File: src/rtl/brom_stream_reader.sv
// Streams a contiguous address range out of a registered-read block ROM
// over valid/ready. Optional running checksum port: BROM_STREAM_READER_CHECKSUM_EN.
module brom_stream_reader #(
   parameter int unsigned ADDR_WIDTH = 10,
   parameter int unsigned DATA_WIDTH = 16
) (
   input  logic                  clock,
   input  logic                  reset,
   input  logic                  start,
   input  logic [ADDR_WIDTH-1:0] base_addr,
   input  logic [ADDR_WIDTH:0]   length,
   output logic                  busy,
   output logic                  done,
   output logic [ADDR_WIDTH-1:0] rom_addr,
   input  logic [DATA_WIDTH-1:0] rom_data,
`ifdef BROM_STREAM_READER_CHECKSUM_EN
   output logic [DATA_WIDTH-1:0] checksum,
`endif
   output logic                  m_valid,
   input  logic                  m_ready,
   output logic [DATA_WIDTH-1:0] m_data,
   output logic                  m_last
);

   localparam int unsigned LEN_WIDTH = ADDR_WIDTH + 1;

   typedef enum logic [1:0] {S_IDLE, S_RUN, S_DRAIN, S_DONE} state_t;

   state_t                 state;
   state_t                 next_state;
   logic [LEN_WIDTH-1:0]   issue_rem;
   logic                   inflight;
   logic                   inflight_last;
   logic                   skid_valid;
   logic                   skid_last;
   logic [DATA_WIDTH-1:0]  skid_data;
   logic                   accept_c;
   logic                   issue_c;
   logic                   pop_c;
   logic [1:0]             fill_c;

   always_ff @(posedge clock or negedge reset) begin
      if (!reset) state <= S_IDLE;
      else        state <= next_state;
   end

   // Issue only when the word returning next cycle is guaranteed a buffer slot.
   always_comb begin
      next_state = state;
      accept_c   = 1'b0;
      pop_c      = m_valid & m_ready;
      fill_c     = 2'(m_valid) + 2'(skid_valid) + 2'(inflight);
      issue_c    = (state == S_RUN) && (issue_rem != '0) &&
                   ((fill_c < 2'd2) || ((fill_c == 2'd2) && pop_c));
      case (state)
         S_IDLE: begin
            if (start) begin
               accept_c   = 1'b1;
               next_state = (length == '0) ? S_DONE : S_RUN;
            end
         end
         S_RUN:   if (issue_c && (issue_rem == LEN_WIDTH'(1))) next_state = S_DRAIN;
         S_DRAIN: if (pop_c && m_last) next_state = S_DONE;
         S_DONE:  next_state = S_IDLE;
         default: next_state = S_IDLE;
      endcase
   end

   always_ff @(posedge clock or negedge reset) begin
      if (!reset) begin
         busy          <= 1'b0;
         done          <= 1'b0;
         rom_addr      <= '0;
         issue_rem     <= '0;
         inflight      <= 1'b0;
         inflight_last <= 1'b0;
      end else begin
         busy          <= (next_state == S_RUN) || (next_state == S_DRAIN);
         done          <= (next_state == S_DONE);
         inflight      <= issue_c;
         inflight_last <= issue_c && (issue_rem == LEN_WIDTH'(1));
         if (accept_c && (length != '0)) begin
            rom_addr  <= base_addr;
            issue_rem <= length;
         end else if (issue_c) begin
            rom_addr  <= rom_addr + ADDR_WIDTH'(1);
            issue_rem <= issue_rem - LEN_WIDTH'(1);
         end
      end
   end

   // Two-entry buffer: the output register is the head, skid holds the second word.
   always_ff @(posedge clock or negedge reset) begin
      if (!reset) begin
         m_valid    <= 1'b0;
         m_data     <= '0;
         m_last     <= 1'b0;
         skid_valid <= 1'b0;
         skid_data  <= '0;
         skid_last  <= 1'b0;
      end else if (pop_c) begin
         if (skid_valid) begin
            m_data <= skid_data;
            m_last <= skid_last;
            if (inflight) begin
               skid_data <= rom_data;
               skid_last <= inflight_last;
            end else begin
               skid_valid <= 1'b0;
            end
         end else if (inflight) begin
            m_data <= rom_data;
            m_last <= inflight_last;
         end else begin
            m_valid <= 1'b0;
         end
      end else if (inflight) begin
         if (!m_valid) begin
            m_valid <= 1'b1;
            m_data  <= rom_data;
            m_last  <= inflight_last;
         end else begin
            skid_valid <= 1'b1;
            skid_data  <= rom_data;
            skid_last  <= inflight_last;
         end
      end
   end

`ifdef BROM_STREAM_READER_CHECKSUM_EN
   always_ff @(posedge clock or negedge reset) begin
      if (!reset)        checksum <= '0;
      else if (accept_c) checksum <= '0;
      else if (pop_c)    checksum <= checksum + m_data;
   end
`endif

endmodule

File: config.mk
export PLATFORM = asap7
export DESIGN_NAME = brom_stream_reader
export DESIGN_NICKNAME = d
export VERILOG_FILES = /design/src/rtl/brom_stream_reader.sv
export SDC_FILE = /design/constraint.sdc
export NUM_CORES = 1
export LEC_CHECK = 0
export BUFFER_PORTS_ARGS = -buffer_cell BUFx2_ASAP7_75t_R
export CORE_AREA = 1 1 13 13.2
export CORNER = TC
export CTS_CLUSTER_SIZE = 12
export DETAILED_ROUTE_END_ITERATION = 10
export DIE_AREA = 0 0 14 14.2
export SYNTH_ARGS = -nofsm -noshare
export SYNTH_HDL_FRONTEND = slang
export SYNTH_SLANG_ARGS = --single-unit
File: constraint.sdc
# times in ps, capacitances in fF
create_clock -name clock -period 260 [get_ports clock]
set_input_delay 39 -clock clock [delete_from_list [all_inputs] [get_ports clock]]
set_output_delay 39 -clock clock [all_outputs]
set_load 5 [all_outputs]
==> results.toml, run 1 <==
[logic_synthesis]
netlist_area_um2 = 49.2
seq_area_frac_synth_pct = 48.6
synth_comb_area_leader = "compound AO/OA/AOI/OAI gates"
synthCells = 334
yosys.area_share.simple_pct = 18.9
synthAdderAreaFrac_pct = 0
ys_types = 36
async_flop_share_pct = 100
synth_flop_cell = "DFFASRHQNx1"
avgSynthCellArea_um2 = 0.147
yosys_warnings = 1
synth_seq_cells = 63
synth-xor-area-share_pct = 4.33
synth_compound_area_share_pct = 21.0

[power_and_ir_drop]
p_sw_w = 0.000739
swShare_pct = 39.6
p_seq_share_pct = 31.5
power.total_w = 0.00187
power.leakage_nw = 46.8
power.internal_w = 0.00113
ir_drop_uv = 5590
p_clk_share_pct = 12.7
pwr_density_cell_nw_per_um2 = 28000
pwr-share-comb_pct = 55.8

[placed_design]
place_congestion = 0.528
place_ws_ps = -11.5
postPlaceCellArea_um2 = 61.7
port_buffers = 70
hpwl_um = 754

[worst_setup_path]
ff2ff_path_depth = 5
worstPathArrival_ps = 316
reg2reg_to = "rom_addr[7]"
rr_startpoint = "rom_addr[0]"
path_class = "register to register"
ff2ff_setup_slack_ps = -0.5
crit_fanout = 4
cpPeakStageDelay_ps = 64
startpoint_type = "register"
crit_chain = "OR5x1 > OR2x2 > OR3x2 > OR3x1 > OA211x2"
cp_data_required_time_ps = 316
slowest_stage = "DFFASRHQNx1"
crit_path_end_kind = "register"

[final_layout]
area_delta_synth_final_pct = 35.3
multiInputGateArea_um2 = 22.2
drive_gt1_share_pct = 41.3
final-seq-area_um2 = 23.9
nets = 569
fill_cells = 726
design_area_um2 = 66.5
antennaDiodeCount = 0

[cts]
cts.clk_slew.worst_paths_ps = 21
cts_root_buf = "BUFx4"
insertion_delay_ps = 63
cts_buffers = 9
cts_sinks = 63
h-tree-depth = 3
clock_path_buffers = 2
tritoncts = "done"

[grt]
grt_util_all_layers_pct = 6.80
grt_remaining_overflow = 0
grt_max_degree = 44
grt_pass1_vias = 3675
grt_pass1_wl_um = 1710

[timing]
setup_viol = 1
finalHoldViolCount = 0
period_minus_slack_ps = 260
worst_slew_pin_slew_ps = 101
fin_skew_ps = 4.38
fmax_ghz = 3.84
tns_ps = -0.483
rsz0062_at_grt = "yes"
drv_slew = 0
holdWs_ps = 0.244
period_share_pct = 100
slew_headroom_pct = 68.4
finalWorstSetupSlack_ps = -0.483

[floorplanning]
die_h_um = 14.2
rows = 44
core_um2 = 142
start_util_pct = 34.7
die-area_um2 = 199
io_pins = 71
die_x_um = 14

[outcome]
violations = "negative setup slack"
status = "complete, but fails checks"

[drt]
dr.pass1.iters = 3
wirelength_um = 1040
antenna_left = 0
drt-vias-per-instance = 6.05
drc = 0
wl_per_cell_um = 1.68
m2Wirelength_um = 392
m3WireLength_um = 496
drt-initial-drc-count = 70
routed-wl-m4_um = 121
top_layer = "M5"
vias = 3760

[job]
cap_violations = 0

[worst_hold_path]
hold_path.class = "input port to asynchronous set/reset pin"
cell usage in the layout, fill, tap and decap left out, types with 2 or more instances in the layout:
| master | count |
|---|---|
| AO32x1 | 4 |
| XOR2x2 | 2 |
| XNOR2x1 | 2 |
| INVx3 | 2 |
| AND3x1 | 3 |
| OR3x1 | 11 |
| BUFx10 | 4 |
| AND4x1 | 4 |
| AND2x2 | 18 |
| BUFx4 | 9 |
| XNOR2x2 | 8 |
| NAND2x1 | 27 |
| OAI22x1 | 2 |
| AOI21x1 | 18 |
| OR2x2 | 5 |
| OAI21x1 | 3 |
| OA31x2 | 2 |
| INVx1 | 45 |
| AO21x1 | 33 |
| OR5x1 | 2 |
| OA21x2 | 4 |
| DFFASRHQNx1 | 63 |
| OA211x2 | 21 |
| BUFx2 | 93 |
| TIEHIx1 | 63 |
| AO211x2 | 2 |
| AO221x1 | 3 |
| NOR2x1 | 21 |
| BUFx6f | 5 |
| BUFx3 | 37 |
| OR4x1 | 5 |
sequential cells by signal, summed over array words and instances, names as in the netlist:
register / cells
inflight_last: 1
skid_data: 16
inflight: 1
issue_rem: 11
done: 1
rom_addr: 10
m_data: 16
state: 2
m_valid: 1
m_last: 1
skid_valid: 1
busy: 1
skid_last: 1
power by group through the flow:
stage / Clock [W] / Combinational [W] / Sequential (W)
final: 0.000237 / 0.00104 / 0.000588
after global routing: 0.000252 / 0.00109 / 0.000598
after CTS: 0.000241 / 0.00102 / 0.000590
after detailed placement: 0 / 0.000994 / 0.000600
after global placement: 0 / 0.000988 / 0.000597
after floorplan: 0 / 0.000756 / 0.000605
final cells by class:
type,instances,area share (%)
Clock buffer,13,2.56
Tie cell,63,4.14
Inverter,45,2.96
Sequential cell,63,35.9
Timing Repair Buffer,137,16.9
Clock inverter,3,0.373
Tap cell,88,3.86
Multi-Input combinational cell,209,33.4
per-layer routing:
layer  up-vias  track usage (%)
M5           0             2.59
M7           -                0
M1        1443                -
M2        2074             14.7
M4          31             2.77
M3         212             13.3
M6           0                0
worst max-delay path, delay by kind of cell (launching register included):
family | cells | cell delay (ps)
AOI/OAI and AO/OA | 1 | 35
and+or+nand+nor | 4 | 155
DFF | 1 | 64
how the worst max path moves through the flow:
stage | cells after the start | from | end | slack (ps)
6_report | 5 | rom_addr[0] | rom_addr[7] | -0.5
5_1_grt | 5 | rom_addr[0] | rom_addr[7] | -6
4_1_cts | 5 | rom_addr[0] | rom_addr[7] | -1
3_5_place_dp | 6 | skid_valid | rom_addr[3] | -11
3_3_place_gp | 6 | skid_valid | rom_addr[3] | -7
2_1_floorplan | 6 | issue_rem[8] | rom_addr[7] | -4
synth_stat cells (all sizes together) (3+ instances only):
library cell   n  share of area [%]
OAI21          3               0.71
OR4            5                1.0
XNOR2         10                3.3
OR2            6                1.1
INV           45                4.0
AND4           4               0.83
OA21           4               0.83
XOR2           3                1.0
AO21          34                6.1
DFFASRHQN     63                 49
AO221          3               0.89
NAND2         27                4.8
OA211         21                5.0
AND3           4               0.74
AOI21         18                4.3
NOR2          22                4.0
BUF           17                3.1
OR3           12                2.2
AND2          18                3.2
AO32           4               0.95
repair_timing:
item,CTS,global route
cloned,1,0
hold buffers,23,1
endpoints found under the hold margin,42,1
setup buffers,2,2
resized for setup,1,6
setup endpoints to repair,10,34
pin swaps,3,13
cells by family after synthesis:
| family | count (synthesis) |
|---|---|
| AO/OA/AOI/OAI | 93 |
| XOR/XNOR | 13 |
| buffers and inverters | 62 |
| flip-flops | 63 |
| other | 1 |
| AND/OR/NAND/NOR | 102 |
metrics by stage:
step,util (%),std cells
2_1_floorplan,-,396
3_3_place_gp,43.6,576
3_5_place_dp,43.6,576
5_1_grt,46.9,621
4_1_cts,46.5,618
6_report,46.9,621
Note: power is estimated with default switching activity, not from simulation.
==> run 2: changes to the inputs <==
RECOVER_POWER = 50   (was not set)
clock period = 285 ps   (was 260 ps; I/O delays follow)
==> run 2 against run 1 <==
Net effect:
- the flow now finishes without violations
- setup slack gained 5.8 ps
- count of clock-buffer cells in the layout down 1
- sequential cell count unchanged
- final area shrank 5.0%
- critical path type unchanged
- critical endpoint is now rom_addr[3]
- largest power group unchanged
==> results.toml, run 2 (same netlist as run 1, synthesis figures left out) <==
[cts]
clock_path_buffers = 2
insertion_delay_ps = 63
cts_root_buf = "BUFx4"
tritoncts = "done"
h-tree-depth = 3
cts.clk_slew.worst_paths_ps = 21
cts_sinks = 63
cts_buffers = 9

[timing]
period_minus_slack_ps = 280
tns_ps = 0
fin_skew_ps = 4.65
finalHoldViolCount = 0
slew_headroom_pct = 9.78
rsz0062_at_grt = "no"
period_share_pct = 98.2
worst_slew_pin_slew_ps = 289
holdWs_ps = 3.49
drv_slew = 0
fmax_ghz = 3.57
setup_viol = 0
finalWorstSetupSlack_ps = 5.27

[placed_design]
hpwl_um = 715
postPlaceCellArea_um2 = 60.4
place_congestion = 0.522
place_ws_ps = 10.9
dp.cells = 560
port_buffers = 70

[worst_setup_path]
reg2reg_to = "rom_addr[3]"
startpoint_type = "register"
crit_fanout = 10
rr_startpoint = "skid_valid"
ff2ff_setup_slack_ps = 5
worstPathArrival_ps = 324
cp_data_required_time_ps = 329
path_class = "register to register"
ff2ff_path_depth = 6
crit_path_end_kind = "register"

[floorplanning]
die_x_um = 14
die_h_um = 14.2
io_pins = 71
start_util_pct = 34.7
die-area_um2 = 199
rows = 44
core_um2 = 142

[final_layout]
drive_gt1_share_pct = 38.3
mostFrequentLayoutCells = "BUFx2, DFFASRHQNx1, TIEHIx1, INVx1, AO21x1"
layout_commonest_cell = "BUFx2"
nets = 544
antennaDiodeCount = 0
area_delta_synth_final_pct = 28.5
final-seq-area_um2 = 23.9
instances_no_fill = 595
multiInputGateArea_um2 = 21.8
fill_cells = 732
design_area_um2 = 63.2
largest_registers = "m_data: 16 flops, skid_data: 16 flops, issue_rem: 11 flops"

[grt]
grt_remaining_overflow = 0
grt_pass1_vias = 3411
grt_pass1_wl_um = 1610
grt_max_degree = 64
grt_util_all_layers_pct = 6.40

[worst_hold_path]
holdPathStages = 2
hold_start = "rom_data[11]"
hold_path.class = "input port to register"
whs_endpoint = "skid_data[11]"

[drt]
drt-initial-drc-count = 57
dr.pass1.iters = 4
drc = 0
antenna_left = 0
wirelength_um = 986
vias = 3594
wl_per_cell_um = 1.66
drt-vias-per-instance = 6.04

[power_and_ir_drop]
p_sw_w = 0.000649
p_seq_share_pct = 34.1
power.leakage_nw = 41.7
pwr_density_cell_nw_per_um2 = 25100
ir_drop_uv = 5450
power.internal_w = 0.000938
p_clk_share_pct = 11.0
swShare_pct = 40.9
pwr-share-comb_pct = 54.9

[outcome]
status = "complete, no violations"

[job]
cap_violations = 0
==> run 2: critical path: stages (launching register included) <==
cell	delay (ps)
DFFASRHQNx1	81
OAI22x1	31
AO211x2	53
BUFx3	29
OR3x1	21
AND2x2	22
AO32x1	23
==> run 2: worst max path at each step <==
stage / startpoint / endpoint / slack [ps]
6_report: skid_valid / rom_addr[3] / 5
5_1_grt: skid_valid / rom_addr[3] / 2
4_1_cts: m_valid / rom_addr[5] / 8
3_5_place_dp: skid_valid / rom_addr[3] / 11
3_3_place_gp: skid_valid / rom_addr[4] / 15
2_1_floorplan: m_valid / m_data[10] / 13
==> run 2: area by class of cell <==
| type | count | share of cell area [%] |
|---|---|---|
| well taps | 88 | 4.06 |
| repair buffers | 113 | 13.9 |
| clock inverters | 3 | 0.369 |
| clock buffers | 12 | 1.96 |
| multi-input cells | 208 | 34.4 |
| tie cells | 63 | 4.36 |
| inverters | 45 | 3.11 |
| flip-flops and latches | 63 | 37.8 |
==> run 2: power groups by stage <==
stage	Combinational (W)	Sequential, W	Clock, W
after global placement	0.000864	0.000548	0
after CTS	0.000876	0.000543	0.000177
after global routing	0.000918	0.000550	0.000186
after detailed placement	0.000871	0.000550	0
final	0.000872	0.000541	0.000174
after floorplan	0.000686	0.000551	0
==> run 2: repair_timing <==
action	in CTS	in global routing
setup buffers	0	1
hold buffers	9	10
resized for setup	0	0
hold endpoints to repair	9	10
endpoints found under the setup margin	0	1
==> run 2: per-layer routing <==
layer | up-vias | global-route usage [%] | wire [µm]
M2 | 1976 | 13.6 | 358
M7 | - | 0 | 0
M5 | 0 | 1.66 | 25
M6 | 0 | 0 | 0
M4 | 36 | 3.59 | 117
M3 | 194 | 12.5 | 484
M1 | 1388 | - | -
==> run 2: metrics by stage <==
stage                     total power [W]  utilization (%)
after CTS                         0.00160             44.1
final                             0.00159             44.6
after global routing              0.00165             44.6
after floorplan                   0.00124                -
after detailed placement          0.00142             42.6
after global placement            0.00141             42.6
